--- src/rtl/buaa_pkg.sv ---
// rtl/buaa_pkg.sv - shared types and ctrl-word field layout for the BUAA scroll sequencer
//   Holds the FSM state enum, the bit positions of the ctrl bus fields, the length
//   of the blank phase and a helper that assembles an auto ctrl word.
package buaa_pkg;

  typedef enum logic [1:0] {
    ST_IDLE  = 2'd0,
    ST_RUN   = 2'd1,
    ST_PAUSE = 2'd2
  } state_e;

  localparam int OFS_LSB     = 0;
  localparam int OFS_MSB     = 2;
  localparam int OFS_W       = OFS_MSB - OFS_LSB + 1;
  localparam int BLANK_BIT   = 3;
  localparam int DIR_BIT     = 4;
  localparam int BLANK_TICKS = 2;

  // Bits [7:5] stay zero in the auto word.
  function automatic logic [7:0] pack_ctrl(input logic [OFS_W-1:0] ofs,
                                           input logic             blank,
                                           input logic             dir);
    logic [7:0] w;
    w                  = 8'h00;
    w[OFS_MSB:OFS_LSB] = ofs;
    w[BLANK_BIT]       = blank;
    w[DIR_BIT]         = dir;
    return w;
  endfunction

endpackage

--- src/rtl/buaa_tick_gen.sv ---
// rtl/buaa_tick_gen.sv - programmable prescaler producing the scroll step tick
//   Counts 0..T-1 with T = PRESCALE >> speed_sel_i while en_i is high; holds otherwise.
//   Ports: clk, rst (sync, active high), clr_i (restart count at 0), en_i (count enable),
//          speed_sel_i[1:0] (period select), tick_o (combinational, high on the last count).
module buaa_tick_gen #(
  parameter int PRESCALE = 12_500_000
) (
  input  logic       clk,
  input  logic       rst,
  input  logic       clr_i,
  input  logic       en_i,
  input  logic [1:0] speed_sel_i,
  output logic       tick_o
);

  localparam int CNT_W = $clog2(PRESCALE + 1);

  logic [CNT_W-1:0] cnt_q, cnt_d;
  logic [CNT_W-1:0] period;

  assign period = CNT_W'(PRESCALE >> speed_sel_i);

  // ">=" rather than "==": if speed_sel is raised while the count is already past the
  // new period, the count would otherwise run all the way round the counter.
  assign tick_o = en_i && (cnt_q >= period - CNT_W'(1));

  always_comb begin
    cnt_d = cnt_q;
    if (clr_i) begin
      cnt_d = '0;
    end else if (en_i) begin
      cnt_d = tick_o ? '0 : cnt_q + CNT_W'(1);
    end
  end

  always_ff @(posedge clk) begin
    if (rst) begin
      cnt_q <= '0;
    end else begin
      cnt_q <= cnt_d;
    end
  end

endmodule

--- src/rtl/buaa_scroll_ctrl.sv ---
// rtl/buaa_scroll_ctrl.sv - auto-scroll sequencer and ctrl-bus arbiter for the BUAA display
//   IDLE/RUN/PAUSE FSM steps a 3-bit rotation offset on each prescaler tick and drives a
//   registered ctrl word; a manual requester takes the bus and freezes sequencing.
//   Ports: clk, rst (sync, active high), start/stop (1-cycle pulses), dir, speed_sel[1:0],
//          manual_en, manual_ctrl[7:0], ctrl_o[7:0], busy, step_pulse.
//   Build option: BUAA_BLINK_EN adds a 2-tick blank phase after every offset wrap.
module buaa_scroll_ctrl
  import buaa_pkg::*;
#(
  parameter int PRESCALE = 12_500_000
) (
  input  logic       clk,
  input  logic       rst,
  input  logic       start,
  input  logic       stop,
  input  logic       dir,
  input  logic [1:0] speed_sel,
  input  logic       manual_en,
  input  logic [7:0] manual_ctrl,
  output logic [7:0] ctrl_o,
  output logic       busy,
  output logic       step_pulse
);

  state_e           state_q, state_d;
  logic [OFS_W-1:0] offset_q, offset_d;
  logic [7:0]       ctrl_q, ctrl_d;
  logic             step_q, step_d;
  logic             pre_clr, pre_en, tick;
  logic [OFS_W-1:0] next_ofs;
  logic             blank_bit;

  buaa_tick_gen #(.PRESCALE(PRESCALE)) u_tick_gen (
    .clk        (clk),
    .rst        (rst),
    .clr_i      (pre_clr),
    .en_i       (pre_en),
    .speed_sel_i(speed_sel),
    .tick_o     (tick)
  );

  // 3-bit arithmetic gives the 7->0 and 0->7 wrap for free.
  assign next_ofs = dir ? offset_q - OFS_W'(1) : offset_q + OFS_W'(1);

`ifdef BUAA_BLINK_EN
  logic [1:0] blank_q, blank_d;
  logic       wrap;

  assign wrap = dir ? (offset_q == '0) : (offset_q == '1);
`endif

  always_comb begin
    state_d  = state_q;
    offset_d = offset_q;
    pre_clr  = 1'b0;
    pre_en   = 1'b0;
`ifdef BUAA_BLINK_EN
    blank_d  = blank_q;
`endif
    // The manual requester freezes everything: no transitions, no counting.
    if (!manual_en) begin
      case (state_q)
        ST_IDLE: begin
          if (start && !stop) begin
            state_d  = ST_RUN;
            pre_clr  = 1'b1;
            offset_d = '0;
          end
        end
        ST_RUN: begin
          if (stop) begin
            state_d = ST_PAUSE;
          end else begin
            pre_en = 1'b1;
            if (tick) begin
`ifdef BUAA_BLINK_EN
              // Ticks during the blank phase are consumed without moving the offset.
              if (blank_q != 2'd0) begin
                blank_d = blank_q - 2'd1;
              end else begin
                offset_d = next_ofs;
                if (wrap) blank_d = 2'(BLANK_TICKS);
              end
`else
              offset_d = next_ofs;
`endif
            end
          end
        end
        ST_PAUSE: begin
          if (stop) begin
            state_d  = ST_IDLE;
            offset_d = '0;
`ifdef BUAA_BLINK_EN
            blank_d  = 2'd0;
`endif
          end else if (start) begin
            state_d = ST_RUN;
          end
        end
        default: state_d = ST_IDLE;
      endcase
    end
  end

`ifdef BUAA_BLINK_EN
  assign blank_bit = (blank_d != 2'd0);
`else
  assign blank_bit = 1'b0;
`endif

  // Outputs are registered from next-state values so ctrl_o and step_pulse change together.
  assign step_d = pre_en && tick;
  assign ctrl_d = manual_en ? manual_ctrl : pack_ctrl(offset_d, blank_bit, dir);

  always_ff @(posedge clk) begin
    if (rst) begin
      state_q  <= ST_IDLE;
      offset_q <= '0;
      ctrl_q   <= 8'h00;
      step_q   <= 1'b0;
    end else begin
      state_q  <= state_d;
      offset_q <= offset_d;
      ctrl_q   <= ctrl_d;
      step_q   <= step_d;
    end
  end

`ifdef BUAA_BLINK_EN
  always_ff @(posedge clk) begin
    if (rst) begin
      blank_q <= 2'd0;
    end else begin
      blank_q <= blank_d;
    end
  end
`endif

  assign ctrl_o     = ctrl_q;
  assign step_pulse = step_q;
  assign busy       = (state_q == ST_RUN);

endmodule

--- config.mk ---
export PLATFORM = asap7
export DESIGN_NAME = buaa_scroll_ctrl
export DESIGN_NICKNAME = d
export VERILOG_FILES = /design/src/rtl/buaa_pkg.sv /design/src/rtl/buaa_tick_gen.sv /design/src/rtl/buaa_scroll_ctrl.sv
export SDC_FILE = /design/constraint.sdc
export NUM_CORES = 1
export LEC_CHECK = 0
export BUFFER_PORTS_ARGS = -buffer_cell BUFx2_ASAP7_75t_R
export CAP_MARGIN = 20
export CORE_MARGIN = 1.2
export CORE_UTILIZATION = 53
export CORNER = BC
export DETAILED_ROUTE_END_ITERATION = 10
export PLACE_DENSITY = 0.84
export SLEW_MARGIN = 10
export SYNTH_ARGS = -nofsm -noshare
export SYNTH_HDL_FRONTEND = slang
export SYNTH_HIERARCHICAL = 1
export SYNTH_MINIMUM_KEEP_SIZE = 0
export SYNTH_SLANG_ARGS = --single-unit
--- constraint.sdc ---
# times in ps, capacitances in fF
create_clock -name clk -period 280 [get_ports clk]
set_clock_uncertainty 15 [all_clocks]
set_input_delay 0 -clock clk [delete_from_list [all_inputs] [get_ports clk]]
set_output_delay 0 -clock clk [all_outputs]
set_load 0.5 [all_outputs]
==> metrics.sh, run 1 <==
OUTCOME='finished clean'
POWER_LEAKAGE_nW=29.3
PIN_COUNT_OF_THE_BIGGEST_NET_ENTERING_GLOBAL_ROUTING=15
POSTSYNTHAREAPERCELL_UM2=0.123
IR_DROP_uV=2230
SHARE_OF_THE_CORE_FILLED_WITH_CELLS_IN_THE_FINAL_LAYOUT_PCT=70.6
INITIALDRTVIOLATIONCOUNT=87
AREA_SHARE_OF_THE_LEADING_CELL_TYPE_IN_THE_SYNTHESIZED_NETLIST_PCT=33.2
SYNTHDOMINANTAREACELLTYPE='DFFHQNx1_ASAP7_75t_R'
DIE_WIDTH_UM=10.3
POWER.DENSITY_nW_PER_UM2=8890
MIN_PERIOD_OVER_PERIOD_PCT=99.7
LAYOUT_MIN_CYCLE_TIME_PS=279
END_KIND='flip-flop'
CLK_ROOT_BUFFER_CELL='BUFx2_ASAP7_75t_R'
WIRE_LENGTH_OF_THE_FIRST_GLOBAL_ROUTING_PASS_UM=1130
VIAS_PER_CELL=6.53
BOUNDARYPINS=26
GRT_REMAINING_OVERFLOW=0
TOTAL_INTERNAL_POWER_mW=0.269
POWER_FRAC_SEQ_PCT=55.4
PLACE.GP.CONGESTION=0.553
FLOORPLAN.INITIALDENSITY_PCT=55.9
DETAIL_ROUTE.FIRST_PASS.ITERATIONS=4
MAX_SLEW.WORST_PIN.SLEW_PS=47.1
DRT-TOTAL-WL_UM=677
POWER.NET_SWITCHING_mW=0.105
POSTSYNTHCELLCOUNT=270
FINAL-INSTANCE-COUNT-EXCL-FILL=419
FINAL.FILL_COUNT=274
SYNTHTOLAYOUTAREAGROWTH_PCT=26.2
CRITICAL_PATH_DATA_REQUIRED_TIME_PS=297
FINAL_HOLD_VIOL_COUNT=0
SYNTH.MOST_COMMON_CELL='DFFHQNx1_ASAP7_75t_R'
YOSYSWARNINGCOUNT=33
SLEW_HEADROOM_PCT=85.3
DESIGN.CORE.AREA_UM2=59.6
FINAL_LAYOUT_SIZE_SUFFIX_GT1_SHARE_PCT=48.5
SYNTH-MAIN-FF-CELL='DFFHQNx1_ASAP7_75t_R'
FLOORPLAN.DIE_AREA_UM2=107
MAX-CLOCK-PATH-BUFFERS=2
FMAX_GHz=3.58
CTS_SINKS=38
FINAL.SETUP.TNS_PS=0
M3_WIRELENGTH_UM=340
SWITCHING_SHARE_PCT=28.2
GROUTE.USAGE.OVERALL_PCT=7.92
REPORT.FINAL.SETUP_VIOL=0
SYNTH_CELL_AREA_UM2=33.3
CRITPATHLAUNCHTYPE='flip-flop'
DPL.CELL_COUNT=360
PORT_BUFFERS=25
DETAILROUTE.VIA_COUNT=2736
YOSYS-TOP-CELLS-AREA='DFFHQNx1_ASAP7_75t_R (33%), AND3x1_ASAP7_75t_R (6.3%), OR3x1_ASAP7_75t_R (5.0%)'
MOST_COMMON_LIBRARY_CELLS_AFTER_SYNTHESIS='DFFHQNx1_ASAP7_75t_R (38), INVx1_ASAP7_75t_R (31), AND3x1_ASAP7_75t_R (24), OR3x1_ASAP7_75t_R (19), AND2x2_ASAP7_75t_R (17)'
FIN_WS_PS=0.954
M4_LENGTH_UM=59
CLK_TRANSITION_REPORTED_PATHS_PS=31
MAXSLEWVIOLCOUNT=0
DIE_HEIGHT_UM=10.3
CLKLATENCYLATEPIN_PS=40
DETAIL-ROUTE-ANTENNA-NETS=0
TIMING_WORST_SETUP_PATH_TYPE='reg2reg'
TIMING.CRITICAL_PATH.ARRIVAL_PS=296
SYNTH_CELL_TYPES=38
MIN-DELAY-PATH-CLASS='in2reg'
DP_WORST_SETUP_SLACK_PS=-2.88
RSZ0062_AT_GRT='true'
ROUTEDWLPERCELL_UM=1.62
NUMCTSBUFFERS=5
TOTALPOWERFINAL_mW=0.374
DETAIL_ROUTE.WIRELENGTH.M2_UM=257
PWR-SHARE-CLK_PCT=29.1
DETAILED_PLACE_HPWL_UM=459
TRITONCTS_CLOCK_TREE='done'
DRV_CAP=0
SEQ_AREA_FRAC_SYNTH_PCT=33.2
DETAIL_ROUTE.DRC_VIOLATIONS=0
VIA_COUNT_OF_THE_FIRST_GLOBAL_ROUTING_PASS=2571
MAXIMUM_LEVEL_OF_THE_CTS_H_TREE=2
ANTENNA_DIODES=0
TIMING.CRITICAL_PATH.FANOUT_MAX=3
ROWS=28
POWER_FRAC_COMB_PCT=15.5
POSTSYNTHNETCOUNT=286
SYNTH_ASYNC_SR_FLOP_SHARE_PCT=0
YOSYS_REGISTER_BITS=38
FIN_NETS=378
-- power groups by stage --
| stage | registers, mW | logic (mW) | clock network, mW |
|---|---|---|---|
| after global placement | 0.215 | 0.0428 | 0 |
| after detailed placement | 0.215 | 0.0431 | 0 |
| after global routing | 0.207 | 0.0601 | 0.114 |
| final | 0.207 | 0.0578 | 0.109 |
| after floorplan | 0.215 | 0.0309 | 0 |
| after CTS | 0.207 | 0.0568 | 0.109 |
-- worst max-delay path, stage by stage (launching register included) --
cell and delay (ps):
DFFHQNx1_ASAP7_75t_R 50, INVx4_ASAP7_75t_R 6, OR4x1_ASAP7_75t_R 27, INVx2_ASAP7_75t_R 10, INVx3_ASAP7_75t_R 5, OR5x1_ASAP7_75t_R 31, OR5x1_ASAP7_75t_R 39, OR3x1_ASAP7_75t_R 28
OR4x1_ASAP7_75t_R 32, XNOR2x1_ASAP7_75t_R 12, AND2x4_ASAP7_75t_R 15
-- metrics by stage --
step | cell area [µm²] | hold WS (ps)
final | 42.1 | 1.18
after global routing | 42.1 | 0.389
after CTS | 41.7 | 0.597
after detailed placement | 37.6 | -1.98
after global placement | 37.6 | -2.25
after floorplan | 33.4 | -14.4
-- area by class of cell --
class | count | area, µm² | share of cell area [%]
clock buffers | 5 | 0.365 | 0.867
clock inverters | 3 | 0.248 | 0.589
inverters | 34 | 1.60 | 3.81
multi-input cells | 184 | 19.4 | 46.1
flip-flops and latches | 38 | 11.1 | 26.4
well taps | 56 | 1.63 | 3.88
repair buffers | 99 | 7.73 | 18.4
-- logic make-up (layout without fill, tap and decap cells) --
kind of cell | count (synthesis) | after routing | synth area share [%]
AOI/OAI and AO/OA | 56 | 56 | 19.4
xor gates and xnor gates | 15 | 15 | 7.26
buffers and inverters | 48 | 141 | 8.57
DFF | 38 | 38 | 33.2
and+or+nand+nor | 113 | 113 | 31.5
-- timing repair --
action,CTS,global route
setup endpoints to repair,2,5
setup buffers,0,4
hold endpoints to repair,16,0
hold buffers,47,0
pin swaps,3,2
gates resized for setup,0,1
-- state kept, by name, summed over array words and instances, names as in the netlist --
| signal | count |
|---|---|
| offset_q | 3 |
| step_pulse | 1 |
| u_tick_gen/cnt_q | 24 |
| state_q | 2 |
| ctrl_o | 8 |
-- path summary, 6_finish.rpt --
kind              cells past startpoint                              start  slack [ps]                           endpoint
hold / removal                        5                     manual_ctrl[2]           1               ctrl_o[2]$_SDFF_PP0_
setup / recovery                     10            state_q[1]$_SDFFE_PP0P_           1  u_tick_gen/cnt_q[23]$_SDFFE_PP0P_
hold reg to reg                       2  u_tick_gen/cnt_q[17]$_SDFFE_PP0P_          34  u_tick_gen/cnt_q[17]$_SDFFE_PP0P_
setup reg to reg                     10            state_q[1]$_SDFFE_PP0P_           1  u_tick_gen/cnt_q[23]$_SDFFE_PP0P_
-- layout by cell type, fill, tap and decap left out, drive strengths merged --
| cell | count |
|---|---|
| AND2 | 19 |
| AND3 | 24 |
| AND4 | 4 |
| AND5 | 1 |
| AO21 | 16 |
| AO22 | 2 |
| AO221 | 5 |
| AO31 | 1 |
| AO32 | 2 |
| AOI21 | 3 |
| AOI22 | 1 |
| BUF | 104 |
| DFFHQN | 38 |
| INV | 37 |
| NAND2 | 11 |
| NOR2 | 6 |
| NOR3 | 1 |
| OA21 | 9 |
| OA211 | 5 |
| OA22 | 1 |
| OA221 | 1 |
| OAI21 | 9 |
| OAI22 | 1 |
| OR2 | 10 |
| OR3 | 20 |
| OR4 | 11 |
| OR5 | 6 |
| XNOR2 | 10 |
| XOR2 | 5 |
-- routing by layer --
| layer | GRT usage, % | part of all wire, % | vias up |
|---|---|---|---|
| M3 | 16.4 | 50 | 140 |
| M6 | 0 | 0 | 0 |
| M4 | 2.05 | 8.7 | 19 |
| M2 | 17.4 | 38 | 1454 |
| M1 | - | - | 1123 |
| M7 | 0 | 0 | - |
| M5 | 2.24 | 3.0 | 0 |
Note: power is estimated with default switching activity, not from simulation.
==> run 2, diff against run 1 <==
--- a/config.mk
+++ b/config.mk
@@ -10,8 +10,10 @@
 export CORE_MARGIN = 1.2
 export CORE_UTILIZATION = 53
 export CORNER = BC
+export CTS_CLUSTER_DIAMETER = 15
 export DETAILED_ROUTE_END_ITERATION = 10
 export PLACE_DENSITY = 0.84
+export SETUP_SLACK_MARGIN = 15.0
 export SLEW_MARGIN = 10
 export SYNTH_ARGS = -nofsm -noshare
 export SYNTH_HDL_FRONTEND = slang
==> metrics.sh, run 2 (same netlist as run 1, synthesis figures left out) <==
LAYOUT.CELLS.MOST_COMMON='BUFx2_ASAP7_75t_R'  # unchanged
SHARE_OF_THE_CORE_FILLED_WITH_CELLS_IN_THE_FINAL_LAYOUT_PCT=72.8  # was 70.6%
ROUTEDWLPERCELL_UM=1.56  # was 1.62 µm
SYNTHTOLAYOUTAREAGROWTH_PCT=30.1  # was 26.2%
PLACE.GP.CONGESTION=0.559  # was 0.553
ANTENNA_DIODES=0  # unchanged
AREA.SEQUENTIAL_UM2=11.1  # unchanged
CLK_TRANSITION_REPORTED_PATHS_PS=26  # was 31 ps
FINAL_LAYOUT_SIZE_SUFFIX_GT1_SHARE_PCT=50.1  # was 48.5%
WORSTREG2REGSTART='u_tick_gen/cnt_q[15]$_SDFFE_PP0P_'  # was state_q[1]$_SDFFE_PP0P_
FINAL_HOLD_VIOL_COUNT=0  # unchanged
MIN_FROM='manual_ctrl[6]'  # was manual_ctrl[2]
MAXSLEWVIOLCOUNT=0  # unchanged
TIMING_WORST_SETUP_PATH_TYPE='reg2reg'  # unchanged
IR_DROP_uV=1930  # was 2230 µV
DETAIL-ROUTE-ANTENNA-NETS=0  # unchanged
HOLD_DEPTH=6  # was 5
DRV_CAP=0  # unchanged
CP-ENDPOINT='ctrl_o[0]$_SDFF_PP0_'  # was u_tick_gen/cnt_q[23]$_SDFFE_PP0P_
CTS_SINKS=38  # unchanged
WORST_HOLD_SLACK_PS=2.16  # was 1.18 ps
CLK_ROOT_BUFFER_CELL='BUFx2_ASAP7_75t_R'  # unchanged
FLOORPLAN.DIE_AREA_UM2=107  # unchanged
TIMING.CRITICAL_PATH.FROM='u_tick_gen/cnt_q[15]$_SDFFE_PP0P_'  # was state_q[1]$_SDFFE_PP0P_
MAXIMUM_LEVEL_OF_THE_CTS_H_TREE=2  # unchanged
VIA_COUNT_OF_THE_FIRST_GLOBAL_ROUTING_PASS=2586  # was 2,571
PORT_BUFFERS=25  # unchanged
FLOORPLAN.INITIALDENSITY_PCT=55.9  # unchanged
WIRE_LENGTH_OF_THE_FIRST_GLOBAL_ROUTING_PASS_UM=1110  # was 1130 µm
BOUNDARYPINS=26  # unchanged
TIMING.REG2REG.WORST_PATH_DEPTH=11  # was 10
OUTCOME='finished clean'  # unchanged
LAYOUT_MIN_CYCLE_TIME_PS=279  # about the same
PIN_COUNT_OF_THE_BIGGEST_NET_ENTERING_GLOBAL_ROUTING=17  # was 15
TIMING.CRITICAL_PATH.ARRIVAL_PS=296  # about the same
REG2REG_SLACK_PS=0.9  # was 1 ps
CRITPATHLAUNCHTYPE='flip-flop'  # unchanged
TRITONCTS_CLOCK_TREE='done'  # unchanged
SLEW_HEADROOM_PCT=84.7  # was 85.3%
DIE_HEIGHT_UM=10.3  # unchanged
END_KIND='flip-flop'  # unchanged
FINAL.SETUP.TNS_PS=0  # unchanged
MAX_SLEW.WORST_PIN.SLEW_PS=48.8  # was 47.1 ps
CLKLATENCYLATEPIN_PS=39  # was 40 ps
DETAIL_ROUTE.DRC_VIOLATIONS=0  # unchanged
POWER.DENSITY_nW_PER_UM2=9050  # was 8890 nW/µm²
LARGEST_REGISTER_FFS=24  # unchanged
DESIGN.CORE.AREA_UM2=59.6  # unchanged
FMAX_GHz=3.58  # about the same
TIMING.CRITICAL_PATH.FANOUT_MAX=2  # was 3
GRT_REMAINING_OVERFLOW=0  # unchanged
MIN_PERIOD_OVER_PERIOD_PCT=99.7  # about the same
DIE_WIDTH_UM=10.3  # unchanged
POWER_LEAKAGE_nW=31.6  # was 29.3 nW
FIN_NETS=390  # was 378
MAX-CLOCK-PATH-BUFFERS=2  # unchanged
FINAL.FILL_COUNT=258  # was 274
DETAIL_ROUTE.FIRST_PASS.ITERATIONS=4  # unchanged
MIN-DELAY-PATH-CLASS='in2reg'  # unchanged
DETAILED_PLACE_HPWL_UM=457  # was 459 µm
CRITICAL_PATH.REG2REG.ENDPOINT='ctrl_o[0]$_SDFF_PP0_'  # was u_tick_gen/cnt_q[23]$_SDFFE_PP0P_
ROWS=28  # unchanged
VIAS_PER_CELL=6.32  # was 6.53
REPORT.FINAL.SETUP_VIOL=0  # unchanged
LARGEST-REGISTER='u_tick_gen/cnt_q'  # unchanged
AREA_OF_COMBINATIONAL_CELLS_WITH_MULTIPLE_INPUTS_UM2=19.4  # about the same
GROUTE.USAGE.OVERALL_PCT=7.78  # was 7.92%
RSZ0062_AT_GRT='true'  # unchanged
DETAILROUTE.VIA_COUNT=2726  # was 2,736
CRITICAL_PATH_DATA_REQUIRED_TIME_PS=297  # about the same
LAYOUT_COMMON_CELLS='BUFx2_ASAP7_75t_R (72), BUFx3_ASAP7_75t_R (44), DFFHQNx1_ASAP7_75t_R (37)'  # was BUFx2_ASAP7_75t_R (77), DFFHQNx1_ASAP7_75t_R (37), INVx1_ASAP7_75t_R (29)
NUMCTSBUFFERS=5  # unchanged
DRT-TOTAL-WL_UM=672  # was 677 µm
INITIALDRTVIOLATIONCOUNT=82  # was 87
==> run 2: through the flow <==
stage / setup slack [ps] / power, mW / instances / area, µm²
after global placement: 0.419 / 0.258 / 363 / 37.9
after detailed placement: -3.88 / 0.258 / 363 / 37.9
final: 0.886 / 0.393 / 431 / 43.4
after CTS: 3.64 / 0.390 / 418 / 42.2
after floorplan: -34.7 / 0.246 / 270 / 33.5
after global routing: -5.22 / 0.402 / 431 / 43.4
==> run 2: area by class of cell <==
cell class / instances / area share [%]
Tap cell: 56 / 3.76
Inverter: 34 / 3.70
Sequential cell: 38 / 25.6
Timing Repair Buffer: 111 / 20.3
Multi-Input combinational cell: 184 / 44.8
Clock buffer: 8 / 1.82
==> run 2: where the power goes <==
part / total (mW) / switching [mW] / internal (mW)
logic: 0.0569 / 0.0262 / 0.0307
clock network: 0.129 / 0.0673 / 0.0612
registers: 0.207 / 0.00139 / 0.206
total: 0.393 / 0.0949 / 0.298
==> run 2: worst max-delay path, cell delays in order (launching register included) <==
cell                  delay (ps)
DFFHQNx2_ASAP7_75t_R          46
XNOR2x2_ASAP7_75t_R           26
OR4x1_ASAP7_75t_R             22
AO21x1_ASAP7_75t_R            17
AO221x1_ASAP7_75t_R           23
OA221x2_ASAP7_75t_R           26
AOI21x1_ASAP7_75t_R           13
INVx1_ASAP7_75t_R             10
OR5x1_ASAP7_75t_R             29
NAND2x1_ASAP7_75t_R           10
OA211x2_ASAP7_75t_R           21
OA21x2_ASAP7_75t_R            15
==> run 2: routing by layer <==
metal / routed length, µm / GRT usage [%]
M2: 249 / 17.0
M3: 352 / 16.3
M4: 55 / 2.12
M5: 15 / 1.93
M6: 0 / 0
M7: 0 / 0
==> run 2: worst min-delay path by stage <==
stage / endpoint
floorplan: ctrl_o[3]$_SDFF_PP0_
global placement: ctrl_o[7]$_SDFF_PP0_
detailed placement: ctrl_o[5]$_SDFF_PP0_
CTS: ctrl_o[6]$_SDFF_PP0_
global route: ctrl_o[2]$_SDFF_PP0_
finish: ctrl_o[6]$_SDFF_PP0_
==> run 2: timing repair <==
item / 4_1_cts / 5_1_grt
endpoints found under the setup margin: 9 / 21
endpoints found under the hold margin: 15 / 0
pin swaps: 11 / 10
gates resized for setup: 1 / 0
setup buffers: 6 / 13
hold buffers: 41 / 0
==> run 3, diff against run 2 <==
--- a/config.mk
+++ b/config.mk
@@ -5,14 +5,16 @@
 export SDC_FILE = /design/constraint.sdc
 export NUM_CORES = 1
 export LEC_CHECK = 0
+export ABC_AREA = 1
 export BUFFER_PORTS_ARGS = -buffer_cell BUFx2_ASAP7_75t_R
 export CAP_MARGIN = 20
 export CORE_MARGIN = 1.2
-export CORE_UTILIZATION = 53
+export CORE_UTILIZATION = 55
 export CORNER = BC
 export CTS_CLUSTER_DIAMETER = 15
 export DETAILED_ROUTE_END_ITERATION = 10
-export PLACE_DENSITY = 0.84
+export HOLD_SLACK_MARGIN = 12.0
+export PLACE_DENSITY = 0.86
 export SETUP_SLACK_MARGIN = 15.0
 export SLEW_MARGIN = 10
 export SYNTH_ARGS = -nofsm -noshare
==> metrics.sh, run 3 <==
DETAIL_ROUTE.FIRST_PASS.ITERATIONS=2  # was 4
PATH_DEPTH=15  # was 11
DETAILED_PLACE_HPWL_UM=559  # was 457 µm
ROWS=32  # was 28
LARGEST-REGISTER='u_tick_gen/cnt_q'  # unchanged
CRITICAL_PATH.REG2REG.ENDPOINT='offset_q[2]$_SDFF_PP0_'  # was ctrl_o[0]$_SDFF_PP0_
MAXSLEWVIOLCOUNT=0  # unchanged
TIMING_WORST_SETUP_PATH_TYPE='reg2reg'  # unchanged
FINAL-INSTANCE-COUNT-EXCL-FILL=521  # was 431
FIN_WS_PS=15.2  # was 0.886 ps
FINAL_INSTANCE_AREA_UM2=52.8  # was 43.4 µm²
YOSYS-TOP-CELLS-AREA='DFFHQNx1_ASAP7_75t_R (26%), NOR2x1_ASAP7_75t_R (10%), OAI21x1_ASAP7_75t_R (9.9%)'  # was DFFHQNx1_ASAP7_75t_R (33%), AND3x1_ASAP7_75t_R (6.3%), OR3x1_ASAP7_75t_R (5.0%)
PLACE.GP.CONGESTION=0.585  # was 0.559
FAMILY_WITH_THE_MOST_DELAY_ON_THE_WORST_PATH='compound AO/OA/AOI/OAI gates'  # unchanged
DETAIL_ROUTE.DRC_VIOLATIONS=0  # unchanged
VIAS_PER_CELL=6.21  # was 6.32
CLK_ROOT_BUFFER_CELL='BUFx2_ASAP7_75t_R'  # unchanged
YOSYSWARNINGCOUNT=33  # unchanged
MAX_SLEW.WORST_PIN.SLEW_PS=69.9  # was 48.8 ps
IR_DROP_uV=4940  # was 1930 µV
WORST_HOLD_SLACK_PS=14.6  # was 2.16 ps
ANTENNA_DIODES=0  # unchanged
PLACEMENT.CELL_AREA_UM2=45.9  # was 37.9 µm²
MIN_FROM='manual_ctrl[0]'  # was manual_ctrl[6]
WORST_PATH_BUFFER_PLUS_INVERTER_COUNT=2  # was 1
RSZ0062_AT_GRT='true'  # unchanged
WORSTPATHCELLLIST='BUFx3, NAND2x1, NAND2x1, NOR2x1, AOI21x1, OAI21x1, AOI21x1, AOI21x1, INVx1, NOR2x1, NAND2x1, NOR2x1, AOI21x1, AOI21x1, OAI21x1'  # was XNOR2x2, OR4x1, AO21x1, AO221x1, OA221x2, AOI21x1, INVx1, OR5x1, NAND2x1, OA211x2, OA21x2
TRITONCTS_CLOCK_TREE='done'  # unchanged
TOPROUTINGLAYERUSED='M5'  # unchanged
YOSYS_REGISTER_BITS=38  # unchanged
SEQ_AREA_FRAC_SYNTH_PCT=26.1  # was 33.2%
M3_WIRELENGTH_UM=521  # was 352 µm
SYNTH-MAIN-FF-CELL='DFFHQNx1_ASAP7_75t_R'  # unchanged
SHARE_OF_THE_CORE_FILLED_WITH_CELLS_IN_THE_FINAL_LAYOUT_PCT=69.9  # was 72.8%
DP_WORST_SETUP_SLACK_PS=13.3  # was -3.88 ps
SYNTH.MOST_COMMON_CELL='NOR2x1_ASAP7_75t_R'  # was DFFHQNx1_ASAP7_75t_R
MIN_PERIOD_OVER_PERIOD_PCT=94.6  # was 99.7%
TIMING.REG2REG.WORST_PATH_DEPTH=15  # was 11
HOLD_DEPTH=8  # was 6
CTS_SINKS=38  # unchanged
CRITICAL_PATH_DATA_REQUIRED_TIME_PS=296  # was 297 ps
INITIALDRTVIOLATIONCOUNT=69  # was 82
POSTSYNTHNETCOUNT=370  # was 286
GROUTE.USAGE.OVERALL_PCT=8.99  # was 7.78%
WORST_PATH_MOST_REPEATED_CELL='AOI21x1_ASAP7_75t_R'
TIMING.CRITICAL_PATH.FANOUT_MAX=3  # was 2
SYNTH_ASYNC_SR_FLOP_SHARE_PCT=0  # unchanged
POWER.DENSITY_nW_PER_UM2=9360  # was 9050 nW/µm²
LARGEST_REGISTER_FFS=24  # unchanged
DIE_WIDTH_UM=11.2  # was 10.3 µm
PIN_COUNT_OF_THE_BIGGEST_NET_ENTERING_GLOBAL_ROUTING=26  # was 17
FLOORPLAN.DIE_AREA_UM2=125  # was 107 µm²
POWER_LEAKAGE_nW=33.4  # was 31.6 nW
FINAL.SETUP.TNS_PS=0  # unchanged
FLOORPLAN.INITIALDENSITY_PCT=56.2  # was 55.9%
LAYOUT_COMMON_CELLS='BUFx2_ASAP7_75t_R (95), NOR2x1_ASAP7_75t_R (48), NAND2x1_ASAP7_75t_R (43)'  # was BUFx2_ASAP7_75t_R (72), BUFx3_ASAP7_75t_R (44), DFFHQNx1_ASAP7_75t_R (37)
CRITICAL_PATH.SLOWEST_CELL='DFFHQNx1_ASAP7_75t_R'  # was DFFHQNx2_ASAP7_75t_R
ROUTEDWLPERCELL_UM=1.70  # was 1.56 µm
CLKLATENCYLATEPIN_PS=41  # was 39 ps
HOLD_PATH_END='ctrl_o[0]$_SDFF_PP0_'  # was ctrl_o[6]$_SDFF_PP0_
SLOWEST_DELAY_PS=46  # about the same
SYNTH_CELL_TYPES=33  # was 38
SLEW_HEADROOM_PCT=78.2  # was 84.7%
FINAL_HOLD_VIOL_COUNT=0  # unchanged
DETAILROUTE.VIA_COUNT=3235  # was 2,726
VIA_COUNT_OF_THE_FIRST_GLOBAL_ROUTING_PASS=3297  # was 2,586
LAYOUT.CELLS.MOST_COMMON='BUFx2_ASAP7_75t_R'  # unchanged
DRV_CAP=0  # unchanged
TIMING.CRITICAL_PATH.ARRIVAL_PS=281  # was 296 ps
LAYOUT_MIN_CYCLE_TIME_PS=265  # was 279 ps
NUMCTSBUFFERS=5  # unchanged
DESIGN.CORE.AREA_UM2=75.6  # was 59.6 µm²
SYNTHTOLAYOUTAREAGROWTH_PCT=24.2  # was 30.1%
DIE_HEIGHT_UM=11.2  # was 10.3 µm
CLK_TRANSITION_REPORTED_PATHS_PS=35  # was 26 ps
DPL.CELL_COUNT=441  # was 363
PORT_BUFFERS=25  # unchanged
REG2REG_SLACK_PS=15  # was 0.9 ps
SYNTHDOMINANTAREACELLTYPE='DFFHQNx1_ASAP7_75t_R'  # unchanged
WIRE_LENGTH_OF_THE_FIRST_GLOBAL_ROUTING_PASS_UM=1450  # was 1110 µm
M4_LENGTH_UM=55  # unchanged
POSTSYNTHAREAPERCELL_UM2=0.120  # was 0.123 µm²
FIN_NETS=472  # was 390
BOUNDARYPINS=26  # unchanged
POSTSYNTHCELLCOUNT=354  # was 270
FINAL_LAYOUT_SIZE_SUFFIX_GT1_SHARE_PCT=40.3  # was 50.1%
MAXIMUM_LEVEL_OF_THE_CTS_H_TREE=2  # unchanged
FMAX_GHz=3.78  # was 3.58 GHz
OUTCOME='finished clean'  # unchanged
DETAIL-ROUTE-ANTENNA-NETS=0  # unchanged
FINAL.FILL_COUNT=361  # was 258
DRT-TOTAL-WL_UM=888  # was 672 µm
MOST_COMMON_LIBRARY_CELLS_AFTER_SYNTHESIS='NOR2x1_ASAP7_75t_R (49), NAND2x1_ASAP7_75t_R (45), INVx1_ASAP7_75t_R (43), DFFHQNx1_ASAP7_75t_R (38), OAI21x1_ASAP7_75t_R (36)'  # was DFFHQNx1_ASAP7_75t_R (38), INVx1_ASAP7_75t_R (31), AND3x1_ASAP7_75t_R (24), OR3x1_ASAP7_75t_R (19), AND2x2_ASAP7_75t_R (17)
SYNTH_CELL_AREA_UM2=42.5  # was 33.3 µm²
AREA_SHARE_OF_THE_LEADING_CELL_TYPE_IN_THE_SYNTHESIZED_NETLIST_PCT=26.1  # was 33.2%
TOTALPOWERFINAL_mW=0.494  # was 0.393 mW
DETAIL_ROUTE.WIRELENGTH.M2_UM=282  # was 249 µm
CRITPATHLAUNCHTYPE='flip-flop'  # unchanged
END_KIND='flip-flop'  # unchanged
GRT_REMAINING_OVERFLOW=0  # unchanged
MIN-DELAY-PATH-CLASS='in2reg'  # unchanged
WORSTREG2REGSTART='u_tick_gen/cnt_q[23]$_SDFFE_PP0P_'  # was u_tick_gen/cnt_q[15]$_SDFFE_PP0P_
MAX-CLOCK-PATH-BUFFERS=2  # unchanged
REPORT.FINAL.SETUP_VIOL=0  # unchanged
-- run 3: routing by layer --
| layer | up-vias | global-route usage, % |
|---|---|---|
| M4 | 31 | 2.29 |
| M5 | 0 | 2.74 |
| M6 | 0 | 0 |
| M1 | 1323 | - |
| M7 | - | 0 |
| M2 | 1733 | 15.7 |
| M3 | 148 | 22.1 |
-- run 3: worst max path at each step --
stage,endpoint,startpoint,slack [ps]
2_1_floorplan,ctrl_o[2]$_SDFF_PP0_,u_tick_gen/cnt_q[22]$_SDFFE_PP0P_,-10
4_1_cts,ctrl_o[2]$_SDFF_PP0_,u_tick_gen/cnt_q[19]$_SDFFE_PP0P_,18
5_1_grt,offset_q[2]$_SDFF_PP0_,u_tick_gen/cnt_q[23]$_SDFFE_PP0P_,6
3_3_place_gp,u_tick_gen/cnt_q[17]$_SDFFE_PP0P_,state_q[1]$_SDFFE_PP0P_,18
6_report,offset_q[2]$_SDFF_PP0_,u_tick_gen/cnt_q[23]$_SDFFE_PP0P_,15
3_5_place_dp,u_tick_gen/cnt_q[17]$_SDFFE_PP0P_,state_q[1]$_SDFFE_PP0P_,13
-- run 3: timing repair --
item                                    CTS  global route
hold buffers                             65             0
resized for setup                         1             7
pin swaps                                 0            11
endpoints found under the setup margin    4             7
gates cloned                              0             0
setup buffers                             1             6
endpoints found under the hold margin    16             0
-- run 3: final cells by class --
class | count | area, µm² | share of cell area [%]
Clock inverter | 1 | 0.0729 | 0.138
Tap cell | 64 | 1.87 | 3.53
Multi-Input combinational cell | 253 | 27.8 | 52.6
Clock buffer | 7 | 1.24 | 2.35
Timing Repair Buffer | 109 | 8.37 | 15.8
Sequential cell | 38 | 11.2 | 21.1
Inverter | 49 | 2.33 | 4.42
-- run 3: kinds of logic (layout without fill, tap and decap cells) --
logic type	after synthesis	in the layout	share of synthesized area [%]
AO/OA/AOI/OAI	85	85	22.5
XOR/XNOR	9	9	3.53
adder cells (fa/ha/maj)	1	1	0.309
buffers and inverters	63	166	9.64
flip-flops	38	38	26.1
AND/OR/NAND/NOR	158	158	38.0
-- run 3: report_power, final --
part	internal (mW)	switching, mW
clock network	0.121	0.0790
logic	0.0402	0.0458
registers	0.206	0.00151
total	0.368	0.126
-- run 3: tightest hold or removal path: cells and delay by family --
kind / cells / cell delay, ps
buffers and inverters: 6 / 73
and+or+nand+nor: 2 / 14
